## config.mk

```make
export PLATFORM = asap7
export DESIGN_NAME = ring_delay_flat
export DESIGN_NICKNAME = d
export VERILOG_FILES = /design/src/rtl/ring_delay_pkg.sv /design/src/rtl/ring_delay_if.sv /design/src/rtl/ring_delay_mem.sv /design/src/rtl/ring_delay.sv /design/src/flat_wrapper.sv
export SDC_FILE = /design/constraint.sdc
export NUM_CORES = 1
export LEC_CHECK = 0
export ABC_AREA = 1
export BUFFER_PORTS_ARGS = -buffer_cell BUFx2_ASAP7_75t_R
export CAP_MARGIN = 10
export CORE_ASPECT_RATIO = 1.75
export CORE_MARGIN = 1
export CORE_UTILIZATION = 65
export CORNER = TC
export DETAILED_ROUTE_END_ITERATION = 10
export GPL_TIMING_DRIVEN = 0
export PLACE_DENSITY = 0.92
export SYNTH_ARGS = -nofsm -noshare
export SYNTH_HDL_FRONTEND = slang
export SYNTH_SLANG_ARGS = --single-unit
```

## constraint.sdc

```tcl
# times in ps, capacitances in fF
create_clock -name clk_i -period 1010 [get_ports clk_i]
set_input_delay 101 -clock clk_i [delete_from_list [all_inputs] [get_ports clk_i]]
set_output_delay 101 -clock clk_i [all_outputs]
set_load 5 [all_outputs]
```

## src/rtl/ring_delay_pkg.sv

```systemverilog
// ring_delay_pkg: shared helpers for the programmable ring-buffer delay line.
// Helpers take 32-bit arguments; callers cast to and from their own widths.
package ring_delay_pkg;

  localparam int unsigned RD_WIDTH_DEF = 8;
  localparam int unsigned RD_DEPTH_DEF = 8;

  // Map a requested delay onto the legal range 1..depth.
  function automatic int unsigned clamp_delay(input int unsigned req,
                                              input int unsigned depth);
    if (req == 32'd0) return 32'd1;
    if (req > depth) return depth;
    return req;
  endfunction

  // (a - b) mod depth for a < depth and b <= depth, wrapped by compare/add.
  function automatic int unsigned wrap_sub(input int unsigned a,
                                           input int unsigned b,
                                           input int unsigned depth);
    if (a >= b) return a - b;
    return a + depth - b;
  endfunction

  // Fill state restarts on a flush or on any change of the effective delay.
  function automatic logic reload_needed(input logic        flush,
                                         input int unsigned clamped,
                                         input int unsigned current);
    return flush || (clamped != current);
  endfunction

endpackage

```

## src/rtl/ring_delay_if.sv

```systemverilog
// ring_delay_if: sample stream, delay control and status of one delay line.
interface ring_delay_if
  import ring_delay_pkg::*;
#(
  parameter int unsigned WIDTH = RD_WIDTH_DEF,
  parameter int unsigned DEPTH = RD_DEPTH_DEF
) ();

  localparam int unsigned DW = $clog2(DEPTH + 1);

  logic             enable_i;
  logic             flush_i;
  logic [DW-1:0]    delay_i;
  logic [WIDTH-1:0] data_i;
  logic [WIDTH-1:0] data_o;
  logic             valid_o;
  logic [DW-1:0]    fill_o;

  modport master (
    output enable_i, flush_i, delay_i, data_i,
    input  data_o, valid_o, fill_o
  );

  modport slave (
    input  enable_i, flush_i, delay_i, data_i,
    output data_o, valid_o, fill_o
  );

endinterface

```

## src/rtl/ring_delay_mem.sv

```systemverilog
// ring_delay_mem: DEPTH x WIDTH storage, one synchronous write port and one
// asynchronous read port. Kept separate so a vendor RAM can replace it.
module ring_delay_mem #(
  parameter int unsigned WIDTH = 8,
  parameter int unsigned DEPTH = 8,
  parameter int unsigned AW    = $clog2(DEPTH)
) (
  input  logic             clk_i,
  input  logic             we_i,
  input  logic [AW-1:0]    waddr_i,
  input  logic [WIDTH-1:0] wdata_i,
  input  logic [AW-1:0]    raddr_i,
  output logic [WIDTH-1:0] rdata_o
);

  logic [WIDTH-1:0] mem_q [DEPTH];

  // Write port; entries are never reset, readers mask stale data.
  always_ff @(posedge clk_i) begin
    if (we_i) mem_q[waddr_i] <= wdata_i;
  end

  assign rdata_o = mem_q[raddr_i];

endmodule

```

## src/rtl/ring_delay.sv

```systemverilog
// ring_delay: run-time programmable delay line built on a wrapping ring buffer.
// Optional macro RING_DELAY_OREG_EN adds a one-cycle output register on
// data_o/valid_o; fill_o is never registered twice.
module ring_delay
  import ring_delay_pkg::*;
#(
  parameter int unsigned WIDTH = RD_WIDTH_DEF,
  parameter int unsigned DEPTH = RD_DEPTH_DEF
) (
  input  logic         clk_i,
  input  logic         rst_i,
  ring_delay_if.slave  bus
);

  localparam int unsigned DW = $clog2(DEPTH + 1);
  localparam int unsigned AW = $clog2(DEPTH);

  logic [AW-1:0]    wp_q;
  logic [AW-1:0]    rd_addr_c;
  logic [DW-1:0]    fill_q;
  logic [DW-1:0]    delay_q;
  logic [DW-1:0]    delay_clamp_c;
  logic             reload_c;
  logic             valid_c;
  logic [WIDTH-1:0] rd_data_c;
  logic [WIDTH-1:0] data_c;

  ring_delay_mem #(
    .WIDTH (WIDTH),
    .DEPTH (DEPTH),
    .AW    (AW)
  ) u_mem (
    .clk_i   (clk_i),
    .we_i    (bus.enable_i),
    .waddr_i (wp_q),
    .wdata_i (bus.data_i),
    .raddr_i (rd_addr_c),
    .rdata_o (rd_data_c)
  );

  // Clamp request, detect reload, locate the tap and mask unfilled output.
  always_comb begin
    delay_clamp_c = DW'(clamp_delay(32'(bus.delay_i), DEPTH));
    reload_c      = reload_needed(bus.flush_i, 32'(delay_clamp_c), 32'(delay_q));
    rd_addr_c     = AW'(wrap_sub(32'(wp_q), 32'(delay_q), DEPTH));
    valid_c       = (fill_q >= delay_q);
    data_c        = valid_c ? rd_data_c : '0;
  end

  // Write pointer, fill count and effective delay.
  always_ff @(posedge clk_i or posedge rst_i) begin
    if (rst_i) begin
      wp_q    <= '0;
      fill_q  <= '0;
      delay_q <= DW'(1);
    end else begin
      if (bus.enable_i) begin
        wp_q <= (wp_q == AW'(DEPTH - 1)) ? '0 : wp_q + AW'(1);
      end
      if (reload_c) begin
        delay_q <= delay_clamp_c;
        fill_q  <= bus.enable_i ? DW'(1) : '0;
      end else if (bus.enable_i && (fill_q != DW'(DEPTH))) begin
        fill_q <= fill_q + DW'(1);
      end
    end
  end

  assign bus.fill_o = fill_q;

`ifdef RING_DELAY_OREG_EN
  logic [WIDTH-1:0] data_q;
  logic             valid_q;

  // Output register, refreshed every clock regardless of enable.
  always_ff @(posedge clk_i or posedge rst_i) begin
    if (rst_i) begin
      data_q  <= '0;
      valid_q <= 1'b0;
    end else begin
      data_q  <= data_c;
      valid_q <= valid_c;
    end
  end

  assign bus.data_o  = data_q;
  assign bus.valid_o = valid_q;
`else
  assign bus.data_o  = data_c;
  assign bus.valid_o = valid_c;
`endif

endmodule

```

## src/flat_wrapper.sv

```systemverilog
// flat-port wrapper written by rule: the top's interface ports become plain ports
module ring_delay_flat import ring_delay_pkg::*;
#(
  parameter int unsigned WIDTH = RD_WIDTH_DEF,
  parameter int unsigned DEPTH = RD_DEPTH_DEF
)
  (clk_i, rst_i, bus_enable_i, bus_flush_i, bus_delay_i, bus_data_i, bus_data_o, bus_valid_o, bus_fill_o);
  ring_delay_if #(.WIDTH(WIDTH), .DEPTH(DEPTH)) bus_i ();
  input  logic clk_i;
  input  logic rst_i;
  input wire logic [$bits(bus_i.enable_i)-1:0] bus_enable_i;
  input wire logic [$bits(bus_i.flush_i)-1:0] bus_flush_i;
  input wire logic [$bits(bus_i.delay_i)-1:0] bus_delay_i;
  input wire logic [$bits(bus_i.data_i)-1:0] bus_data_i;
  output wire logic [$bits(bus_i.data_o)-1:0] bus_data_o;
  output wire logic [$bits(bus_i.valid_o)-1:0] bus_valid_o;
  output wire logic [$bits(bus_i.fill_o)-1:0] bus_fill_o;
  assign bus_i.enable_i = bus_enable_i;
  assign bus_i.flush_i = bus_flush_i;
  assign bus_i.delay_i = bus_delay_i;
  assign bus_i.data_i = bus_data_i;
  assign bus_data_o = bus_i.data_o;
  assign bus_valid_o = bus_i.valid_o;
  assign bus_fill_o = bus_i.fill_o;
  ring_delay #(.WIDTH(WIDTH), .DEPTH(DEPTH)) u_core (.clk_i(clk_i), .rst_i(rst_i), .bus(bus_i));
endmodule
```

## Word-level counts from Yosys, hierarchy flattened

Memory sizes are Yosys's and may differ from the RTL's.
Index checks and enable logic that the tools add are counted.
W data, S select, Z words.

- Register bits after elaboration: 11
- RAM bits: 64
- Bits of input ports: 16
- Word-level logic and storage cells: 36
- Memories kept: 1

- Add/sub/neg operators: 5
- Order comparisons: 3
- Eq/ne operators: 3
- Muxes and demuxes: 17
- Reductions and logical operators: 4

Memory list:

| memory | words | width | read ports | clocked after memory_dff | write ports | RTL line | text |
|---|---|---|---|---|---|---|---|
| u_core.u_mem.mem_q | 8 | 8 | 1 | 0 | 1 | ring_delay_mem.sv:16 | `logic [WIDTH-1:0] mem_q [DEPTH];` |

Operators with widths:

| kind | number |
|---|---|
| $mux W4 | 5 |
| $mux W3 | 3 |
| $mux W1 | 8 |
| $mux W8 | 1 |
| $add A3 B1 Y3 const B | 2 |
| $sub A3 B3 Y3 | 2 |
| $add A4 B1 Y4 const B | 1 |
| $ge A3 B4 Y1 | 1 |
| $ge A4 B4 Y1 | 1 |
| $gt A4 B4 Y1 const B | 1 |
| $logic_not A4 Y1 | 1 |
| $ne A4 B4 Y1 | 1 |
| $ne A4 B4 Y1 const B | 1 |
| $eq A3 B3 Y1 const B | 1 |
| $reduce_bool A2 Y1 | 1 |
| $logic_and A1 B1 Y1 | 1 |
| $logic_or A1 B1 Y1 | 1 |

## Depth between registers and ports, before layout

Gate-level depths: netlist of run 1.

- Depth in word-level cells: 8
- Depth in mapped cells: 10
- Gate-level depth less buffers: 8

## Cells and area by module

Synthesis of run 1 repeated with hierarchy kept, for this count alone.

- Cells, all modules: 493
- Area, all modules: 60.463 sq um

By module, submodules not included:

| module | times used | cells each | area an instance (sq um) |
|---|---|---|---|
| ring_delay_mem | 1 | 406 | 48.960 |
| ring_delay | 1 | 87 | 11.504 |

## Worst setup path before layout of run 1

Ideal clock, no wire load.

- Path type: reg-to-output
- Start point: register u_core.wp_q[1]
- End point: output bus_data_o[5]
- Arrival: 319.8 ps
- Path slack: 589.2 ps
- Stages on the path, launching flop included: 10
- Path buffers: 2
- Cell sequence: DFFASRHQNx1 -> INVx2 -> FAx1 -> BUFx3 -> INVx2 -> BUFx3 -> OAI21x1 -> NOR2x1 -> OAI21x1 -> AOI21x1

- Cells in the longest elaborated chain, start to end: 5
- Elaborated cells between the ends (all ways): 9
- Those cells by class: 3 x add/sub; 1 x order compare; 4 x mux; 1 x memory

RTL lines:

| element | RTL line | text |
|---|---|---|
| start, declared | ring_delay.sv:18 | `logic [AW-1:0] wp_q;` |
| start signal, assigned | ring_delay.sv:58 | `wp_q <= (wp_q == AW'(DEPTH - 1)) ? '0 : wp_q + AW'(1);` |
| $add A3 B1 Y3 (tied with other cells) | ring_delay_pkg.sv:21 | `return a + depth - b;` |
| $sub A3 B3 Y3 (tied with other cells) | ring_delay_pkg.sv:21 |  |
| $mux W3 * | ring_delay_pkg.sv:21 |  |
| $mem_v2 Z8 W8 * | n/a |  |
| $mux W8 * | ring_delay.sv:47 | `data_c = valid_c ? rd_data_c : '0;` |
| end, declared | flat_wrapper.sv:15 | `output wire logic [$bits(bus_i.data_o)-1:0] bus_data_o;` |

Every way passes the cells marked *; elsewhere a longest branch is shown, timed or not.

## Worst setup path after layout of run 1

- Start point: register u_core.wp_q[1]
- End point: output bus_data_o[3]

Same word-level chain as after synthesis.

==> results of run 1 <==
==> layout make-up <==
cell class,count,area [sq um]
repair buffers,27,1.97
multi-input cells,308,31.0
well taps,92,2.68
tie cells,11,0.481
fillers,445,22.4
clock buffers,13,1.71
clock inverters,3,0.219
flip-flops and latches,75,22.8
inverters,63,2.86
plain buffers,29,3.06
==> power by group <==
part           switching [mW]  internal (mW)
combinational           0.156          0.115
sequential             0.0201          0.154
clock                  0.0308         0.0331
==> metal layers <==
layer  up-vias  global-route usage (%)  part of all wire, %  wire, microns
M7           -                       0                    0              0
M6           0                       0                    0              0
M5           0                    3.22                  2.4             26
M4          25                    2.63                  6.8             74
M3         198                    26.2                   59            649
M2        2091                    18.2                   32            345
M1        1573                       -                    -              -
==> sequential cells by signal, summed over array words and instances, names as in the netlist <==
name / cells
u_core.delay_q: 4
u_core.wp_q: 3
u_core.u_mem.mem_q: 64
u_core.bus.fill_o: 4
==> cells in the final DEF (no fill, tap or decap), drive strengths merged <==
cell type,count
OA21,17
NAND3,3
INV,66
NAND2,30
AO21,52
NOR3,1
AO22,1
DFFASRHQN,11
OR3,8
OR4,1
OAI21,51
BUF,69
XNOR2,2
AOI22,1
AOI21,9
FA,1
DFFHQN,64
AND3,5
NOR2,89
XOR2,5
AND2,32
TIEHI,11
==> stage by stage <==
| stage | cell area [sq um] | setup slack, ps | cells | utilization, % | power [mW] |
|---|---|---|---|---|---|
| 6_report | 66.8 | 453 | 621 | 74.9 | 0.508 |
| 5_1_grt | 66.8 | 444 | 621 | 74.9 | 0.524 |
| 4_1_cts | 66.8 | 461 | 621 | 74.9 | 0.507 |
| 3_5_place_dp | 64.9 | 535 | 605 | 72.7 | 0.447 |
| 3_3_place_gp | 64.9 | 542 | 605 | 72.7 | 0.441 |
| 2_1_floorplan | 60.2 | 589 | 486 | - | 0.415 |
==> logic make-up after synthesis <==
kind of cell,after synthesis
AND/OR/NAND/NOR,169
AO/OA/AOI/OAI,131
buffers and inverters,92
flip-flops,75
XOR/XNOR,7
adder cells (fa/ha/maj),1
other,1
==> worst max-delay path, cell delays in order, from the launching register on <==
cell	delay, ps
DFFASRHQNx1	84
INVx2	33
FAx1	58
BUFx3	39
INVx2	31
BUFx3	43
OAI21x1	20
NOR2x1	15
OAI21x1	12
AOI21x1	17
BUFx2	31
==> path summary, 6_finish.rpt <==
check	startpoint	endpoint	slack (ps)	cells after the start
min	rst_i	u_core.wp_q[2]	53	2
max	u_core.wp_q[1]	bus_data_o[3]	453	10
min in group clk_i	bus_delay_i[0]	u_core.delay_q[0]	59	3
max reg2reg	u_core.wp_q[1]	u_core.u_mem.mem_q[1][5]	755	6
min reg2reg	u_core.u_mem.mem_q[3][6]	u_core.u_mem.mem_q[3][6]	66	2
max in group asynchronous	rst_i	u_core.delay_q[0]	904	2
==> results.tsv, run 1 <==
metric	value	unit
post-cts-setup-buffer-count	0	
wl_per_cell	1.76	microns
cts.sinks	75	
critical_path_arrival	456	ps
synth_fa_ha_area_share	0.342	%
vias	3887	
yosysSeqAreaShare	38.2	%
synth_common_cells	NOR2x1 (82), DFFHQNx1 (64), INVx1 (57), AO21x1 (52), OAI21x1 (51)	
finalSetupTns	0	ps
cts_made_buffers	9	
overflow	0	
rows	46	
p_per_area	7610	nW/um^2
fp.dieW	9.25	microns
final.min_clock_period	557	ps
rsz0062_at_grt	false	
drcViolationCount	0	
cp.required	909	ps
hp-class	primary input to async pin	
synthArstFlopShare	14.7	%
period_share	55.1	%
yosysMostFrequentCell	NOR2x1	
clock_skew	4.85	ps
drv_slew	0	
synth_comb_area_leader	simple AND/OR/NAND/NOR gates	
netlist_area	59.8	sq um
initialDrtViolationCount	54	
synth_xor_area_share	1.88	%
drt_wl_total	1.10	mm
drtPass1Iterations	4	
critPathMaxFanout	10	
die_area	136	sq um
outcome	complete, no violations	
layout.nets	541	
viasPerCell	6.26	
antenna_cells	0	
tightest_slew	98.3	ps
ys_warn_count	1	
synth_compound_area_share	22.7	%
end_kind	output pin	
hold_buffers	0	
cts_buffer_depth	2	
grt_pass1_wl	1.79	mm
peakVddDrop	1.98	mV
ys_ff_latch	75	
syn_inst	476	
die_y	14.7	microns
clk_latency	64	ps
antenna_left	0	
h-tree-depth	3	
track_usage	10.5	%
drive_above_1_share	27.0	%
crit_type	flip-flop to output pin	
core	89.2	sq um
drv_cap	0	
cts_tree	built	
setup_viol	0	
synth_cell_types	30	
cts_root_buf	BUFx4	
synth_top_area_share	31.2	%
avgSynthCellArea	0.126	sq um
synthFlopType	DFFHQNx1	
grt_max_degree	14	
start_util	67.0	%
dp_hpwl	908	microns
start_kind	flip-flop	
yosys-top-cells-area	DFFHQNx1 (31%), NOR2x1 (12%), OAI21x1 (10%)	
synth.largest_area_cell	DFFHQNx1	
synthToLayoutAreaGrowth	11.7	%
port_buffers	27	
clk_pin_slew_worst_paths	25	ps
hold_ws	52.7	ps
first_global_vias	3870	
cts_resized	0	
max_freq	1.80	GHz
hold_viol_final	0	
synth_simple_gate_area_share	26.9	%
io_pins	29	
max_slew_margin	69.3	%
place_congestion	0.562	
power.leakage	53.2	nW
Power figures use the tool's default switching activity.
==> inputs of run 2 (changes only) <==
--- a/config.mk
+++ b/config.mk
@@ -10,11 +10,11 @@
 export CAP_MARGIN = 10
 export CORE_ASPECT_RATIO = 1.75
 export CORE_MARGIN = 1
-export CORE_UTILIZATION = 65
+export CORE_UTILIZATION = 55
 export CORNER = TC
 export DETAILED_ROUTE_END_ITERATION = 10
 export GPL_TIMING_DRIVEN = 0
-export PLACE_DENSITY = 0.92
+export PLACE_DENSITY = 0.84
 export SYNTH_ARGS = -nofsm -noshare
 export SYNTH_HDL_FRONTEND = slang
 export SYNTH_SLANG_ARGS = --single-unit
==> constraint.sdc (replaced) <==
# times in ps, capacitances in fF
create_clock -name clk_i -period 452 [get_ports clk_i]
set_input_delay 45.2 -clock clk_i [delete_from_list [all_inputs] [get_ports clk_i]]
set_output_delay 45.2 -clock clk_i [all_outputs]
set_load 5 [all_outputs]
==> results.tsv, run 2 (synthesis results as in run 1) <==
metric	value	unit	change
final.min_clock_period	439	ps	
start_util	56.5	%	-10 points
period_share	97.1	%	
peakVddDrop	3.82	mV	+93%
outcome	complete, no violations		
clock_skew	4.06	ps	-0.789 ps
rsz0062_at_grt	false		
overflow	0		unchanged
max_freq	2.28	GHz	
multiInputGateArea	31.0	sq um	unchanged
crit_type	flip-flop to output pin		
initialDrtViolationCount	32		-41%
critical_path_arrival	394	ps	-62 ps
drive_above_1_share	27.6	%	+0.55 points
critPathMaxFanout	10		unchanged
h-tree-depth	3		unchanged
grt_max_degree	14		unchanged
dp_hpwl	921	microns	+1.4%
drt_wl_total	1.09	mm	-0.18%
slowest_delay	63	ps	-21 ps
cts_made_buffers	9		unchanged
drv_cap	0		unchanged
mostFrequentLayoutCell	NOR2x1		
finalSetupTns	0	ps	unchanged
cp.required	407	ps	-502 ps
io_pins	29		unchanged
wl_per_cell	1.73	microns	-2.1%
first_global_vias	3776		-2.4%
power.leakage	53.2	nW	about the same
cts.sinks	75		unchanged
vias	3792		-2.4%
layout_common_cells	NOR2x1 (82), DFFHQNx1 (64), INVx1 (57)		
clk_pin_slew_worst_paths	25	ps	about the same
hold_viol_final	0		unchanged
fin_ws	12.9	ps	-440 ps
die_y	15.8	microns	+7.5%
critPathMostFrequentCell	OAI21x1		
die_area	156	sq um	+15%
end_kind	output pin		
tightest_slew	98.0	ps	-0.297 ps
post-place-ws	33.5	ps	-501 ps
port_buffers	27		unchanged
rows	50		+8.7%
place_congestion	0.597		+6.4%
setup_viol	0		unchanged
antenna_cells	0		unchanged
fillCellCount	569		+28%
path_buf_inv	5		unchanged
fp.dieW	9.88	microns	+6.8%
p_per_area	16800	nW/um^2	+120%
largest_reg_flops	64		unchanged
seq_area	22.8	sq um	unchanged
clk_latency	64	ps	about the same
grt_pass1_wl	1.78	mm	-0.28%
hp-class	primary input to flip-flop		
postLayoutCoreUtil	63.5	%	-11 points
regMostFlops	u_core.u_mem.mem_q		
viasPerCell	5.99		-4.3%
cts_root_buf	BUFx4		
synthToLayoutAreaGrowth	12.3	%	
drcViolationCount	0		unchanged
cts_tree	built		
crit_chain	BUFx6f > NAND2x2 > FAx1 > BUFx3 > INVx4 > BUFx12f > OAI21x1 > NOR2x1 > OAI21x1 > AOI21x1 > BUFx2		
antenna_left	0		unchanged
core	106	sq um	+19%
cts_buffer_depth	2		unchanged
crit_family	buffers and inverters		
start_kind	flip-flop		
drtPass1Iterations	4		unchanged
max_slew_margin	69.4	%	+0.093 points
slowest_stage	DFFASRHQNx1		
track_usage	9.16	%	-1.4 points
drv_slew	0		unchanged
layout.nets	545		+0.74%
## run 2: layout make-up
cell class	instances	share of cell area (%)
tap	100	4.34
inverter	63	4.32
sequential	75	34.0
buffer	29	4.84
tie	11	0.717
multi-input combinational	308	46.1
clock inverter	6	0.738
timing repair buffer	31	3.41
clock buffer	10	1.48
## run 2: final timing paths
path	startpoint	end	slack (ps)	depth (start not counted)
min	bus_delay_i[3]	u_core.delay_q[3]	6	2
max reg2reg	u_core.wp_q[0]	u_core.u_mem.mem_q[0][5]	209	7
max	u_core.wp_q[0]	bus_data_o[0]	13	11
max in group asynchronous	rst_i	u_core.delay_q[0]	385	3
min reg2reg	u_core.u_mem.mem_q[3][1]	u_core.u_mem.mem_q[3][1]	65	2
min in group asynchronous	rst_i	u_core.wp_q[2]	15	3
## run 2: what timing repair did
action | in CTS | in global routing
resized for setup | 3 | 4
setup buffers | 2 | 0
endpoints found under the setup margin | 8 | 8
pin swaps | 1 | 1
hold buffers | 1 | 1
endpoints found under the hold margin | 10 | 1
## run 2: where the power goes
| part | switching, mW | internal (mW) |
|---|---|---|
| Combinational | 0.352 | 0.268 |
| Sequential | 0.0432 | 0.343 |
| Clock | 0.0731 | 0.0443 |
## run 2: metrics by stage
| stage | power [mW] | std cells | hold slack (ps) | instance area [sq um] |
|---|---|---|---|---|
| finish | 1.12 | 633 | 5.75 | 67.1 |
| global route | 1.16 | 633 | 3.40 | 67.1 |
| CTS | 1.12 | 632 | 1.01 | 66.9 |
| detailed placement | 0.999 | 613 | 64.9 | 65.1 |
| global placement | 0.987 | 613 | 64.9 | 65.1 |
| floorplan | 0.928 | 486 | 47.4 | 60.2 |
## run 2: routing by layer
layer  part of all wire (%)  wire length (microns)  GRT usage, %  vias up
M4                      4.8                     53          1.94       29
M3                       60                    654          23.1      141
M2                       32                    351          15.5     2041
M1                        -                      -             -     1581
M7                        0                      0             0        -
M6                        0                      0             0        0
M5                      3.1                     34          3.17        0
## run 2: worst reg2reg max path: stages, from the launching register on
cell	delay [ps]
DFFASRHQNx1	61
BUFx6f	25
NAND2x1	19
OR3x1	34
BUFx3	29
BUFx3	32
NOR2x1	14
AO21x1	17
==> inputs of run 3 (changes only) <==
--- a/config.mk
+++ b/config.mk
@@ -7,14 +7,14 @@
 export LEC_CHECK = 0
 export ABC_AREA = 1
 export BUFFER_PORTS_ARGS = -buffer_cell BUFx2_ASAP7_75t_R
-export CAP_MARGIN = 10
+export CAP_MARGIN = 20
 export CORE_ASPECT_RATIO = 1.75
 export CORE_MARGIN = 1
-export CORE_UTILIZATION = 55
+export CORE_UTILIZATION = 45
 export CORNER = TC
 export DETAILED_ROUTE_END_ITERATION = 10
 export GPL_TIMING_DRIVEN = 0
-export PLACE_DENSITY = 0.84
+export PLACE_DENSITY = 0.72
 export SYNTH_ARGS = -nofsm -noshare
 export SYNTH_HDL_FRONTEND = slang
 export SYNTH_SLANG_ARGS = --single-unit
==> constraint.sdc (replaced) <==
# times in ps, capacitances in fF
create_clock -name clk_i -period 452 [get_ports clk_i]
set_input_delay 22.6 -clock clk_i [delete_from_list [all_inputs] [get_ports clk_i]]
set_output_delay 22.6 -clock clk_i [all_outputs]
set_load 5 [all_outputs]
==> results.tsv, run 3 (synthesis results as in run 1) <==
metric	value	unit	change
antenna_left	0		unchanged
hold_viol_final	0		unchanged
drv_slew	0		unchanged
die_y	17.2	microns	+9.2%
fillCellCount	697		+22%
whs_path_depth	4		+2
setup_viol	0		unchanged
p_total	1.13	mW	+0.48%
dp.cells	625		+2.0%
die_area	185	sq um	+18%
power_frac_comb	55.5	%	+0.3 points
place_congestion	0.574		-3.9%
post-place-ws	53.6	ps	+20.2 ps
multiInputGateArea	31.0	sq um	unchanged
drive_above_1_share	30.5	%	+2.9 points
cp.depth	11		unchanged
hp-class	primary input to flip-flop		
postLayoutCoreUtil	52.8	%	-11 points
crit_type	flip-flop to output pin		
slowest_delay	64	ps	about the same
p_int	664	uW	+1.2%
p_sw	466	uW	-0.55%
critical_path_arrival	411	ps	+17 ps
seq_area	22.8	sq um	unchanged
clk_latency	63	ps	about the same
p_per_area	16400	nW/um^2	-2.3%
regMostFlops	u_core.u_mem.mem_q		
cts.sinks	75		unchanged
track_usage	7.79	%	-1.4 points
tightest_slew	97.9	ps	-0.114 ps
port_buffers	27		unchanged
largest_reg_flops	64		unchanged
clk_pin_slew_worst_paths	25	ps	about the same
crit_family	buffers and inverters		
overflow	0		unchanged
viasPerCell	5.69		-4.9%
seq_power_share	34.1	%	-0.3 points
rsz0062_at_grt	false		
peakVddDrop	3.60	mV	-5.8%
rows	56		+12%
drcViolationCount	0		unchanged
critPathMaxFanout	10		unchanged
max_freq	2.31	GHz	+1.3%
outcome	complete, no violations		
first_global_vias	3734		-1.1%
crit_chain	BUFx6f > NAND2x2 > FAx1 > BUFx5 > INVx3 > BUFx6f > OAI21x1 > NOR2x1 > OAI21x1 > AOI21x1 > BUFx2		
drv_cap	0		unchanged
vias	3798		+0.16%
layout_common_cells	NOR2x1 (82), DFFHQNx1 (64), INVx1 (57)		
h-tree-depth	3		unchanged
synthToLayoutAreaGrowth	15.5	%	
drt_wl_total	1.11	mm	+1.8%
core	131	sq um	+24%
layout.nets	567		+4.0%
fin_ws	18.7	ps	+5.81 ps
finalSetupTns	0	ps	unchanged
fp.dieW	10.7	microns	+8.4%
start_kind	flip-flop		
period_share	95.9	%	-1.3 points
start_util	45.7	%	-11 points
initialDrtViolationCount	42		+31%
wl_m3	672	microns	+2.8%
stdcell_area	69.0	sq um	+2.8%
final.min_clock_period	433	ps	-5.81 ps
clock_skew	4.22	ps	+0.159 ps
cts_tree	built		
wl_m4	48	microns	-9.4%
wl_per_cell	1.67	microns	-3.4%
antenna_cells	0		unchanged
end_kind	output pin		
m2Wirelength	365	microns	+4.0%
drtPass1Iterations	3		-1
cts_made_buffers	9		unchanged
hold_ws	2.63	ps	-3.12 ps
slowest_stage	DFFASRHQNx1		
mostFrequentLayoutCell	NOR2x1		
grt_max_degree	14		unchanged
cp.required	429	ps	+23 ps
grt_pass1_wl	1.79	mm	+0.34%
io_pins	29		unchanged
max_slew_margin	69.4	%	about the same
cts_root_buf	BUFx4		
path_buf_inv	5		unchanged
power.share.clock	10.3	%	about the same
stdcell_count	667		+5.4%
rr_worst_depth	7		unchanged
placed_cell_area	65.4	sq um	+0.54%
dp_hpwl	944	microns	+2.5%
sw_frac_of_total	41.2	%	-0.43 points
power.leakage	54.7	nW	+2.7%
cts_buffer_depth	2		unchanged
run 3: cell count changes in the layout (fill, tap and decap cells not counted), sizes merged:
cell,delta
BUF,+22
run 3: metal layers:
metal	up-vias	part of all wire, %	GRT usage (%)
M7	-	0	0
M6	0	0	0
M5	0	2.4	2.25
M4	25	4.3	2.04
M3	114	60	19.4
M2	2034	33	13.3
M1	1625	-	-
run 3: area by class of cell:
| type | count | share of cell area, % |
|---|---|---|
| Clock inverter | 6 | 0.718 |
| Tap cell | 112 | 4.73 |
| Timing Repair Buffer | 53 | 5.72 |
| Tie cell | 11 | 0.697 |
| Sequential cell | 75 | 33.1 |
| Clock buffer | 10 | 1.44 |
| Inverter | 63 | 4.16 |
| Multi-Input combinational cell | 308 | 44.9 |
| Buffer | 29 | 4.58 |
run 3: repair_timing:
item | in CTS | in global routing
resized for setup | 2 | 3
setup buffers | 1 | 5
hold buffers | 19 | 1
pin swaps | 0 | 1
hold endpoints to repair | 51 | 1
endpoints found under the setup margin | 8 | 8
run 3: path summary, 6_finish.rpt:
check | to | startpoint | slack [ps]
min in group asynchronous | u_core.wp_q[0] | rst_i | 9
hold reg to reg | u_core.u_mem.mem_q[3][1] | u_core.u_mem.mem_q[3][1] | 66
max in group asynchronous | u_core.delay_q[0] | rst_i | 389
hold / removal | u_core.delay_q[1] | bus_delay_i[1] | 3
setup / recovery | bus_data_o[7] | u_core.wp_q[0] | 19
setup reg to reg | u_core.u_mem.mem_q[4][6] | u_core.wp_q[0] | 210
run 3: tightest hold or removal path: stages:
cell and delay [ps]:
BUFx2 15, BUFx2 19, NAND2x1 16, INVx1 10
run 3: power groups by stage:
stage          sequential, mW  combinational (mW)  clock, mW
5_1_grt                 0.390               0.657      0.124
6_report                0.386               0.628      0.117
3_3_place_gp            0.395               0.595          0
4_1_cts                 0.386               0.613      0.118
3_5_place_dp            0.396               0.604          0
2_1_floorplan           0.391               0.537          0
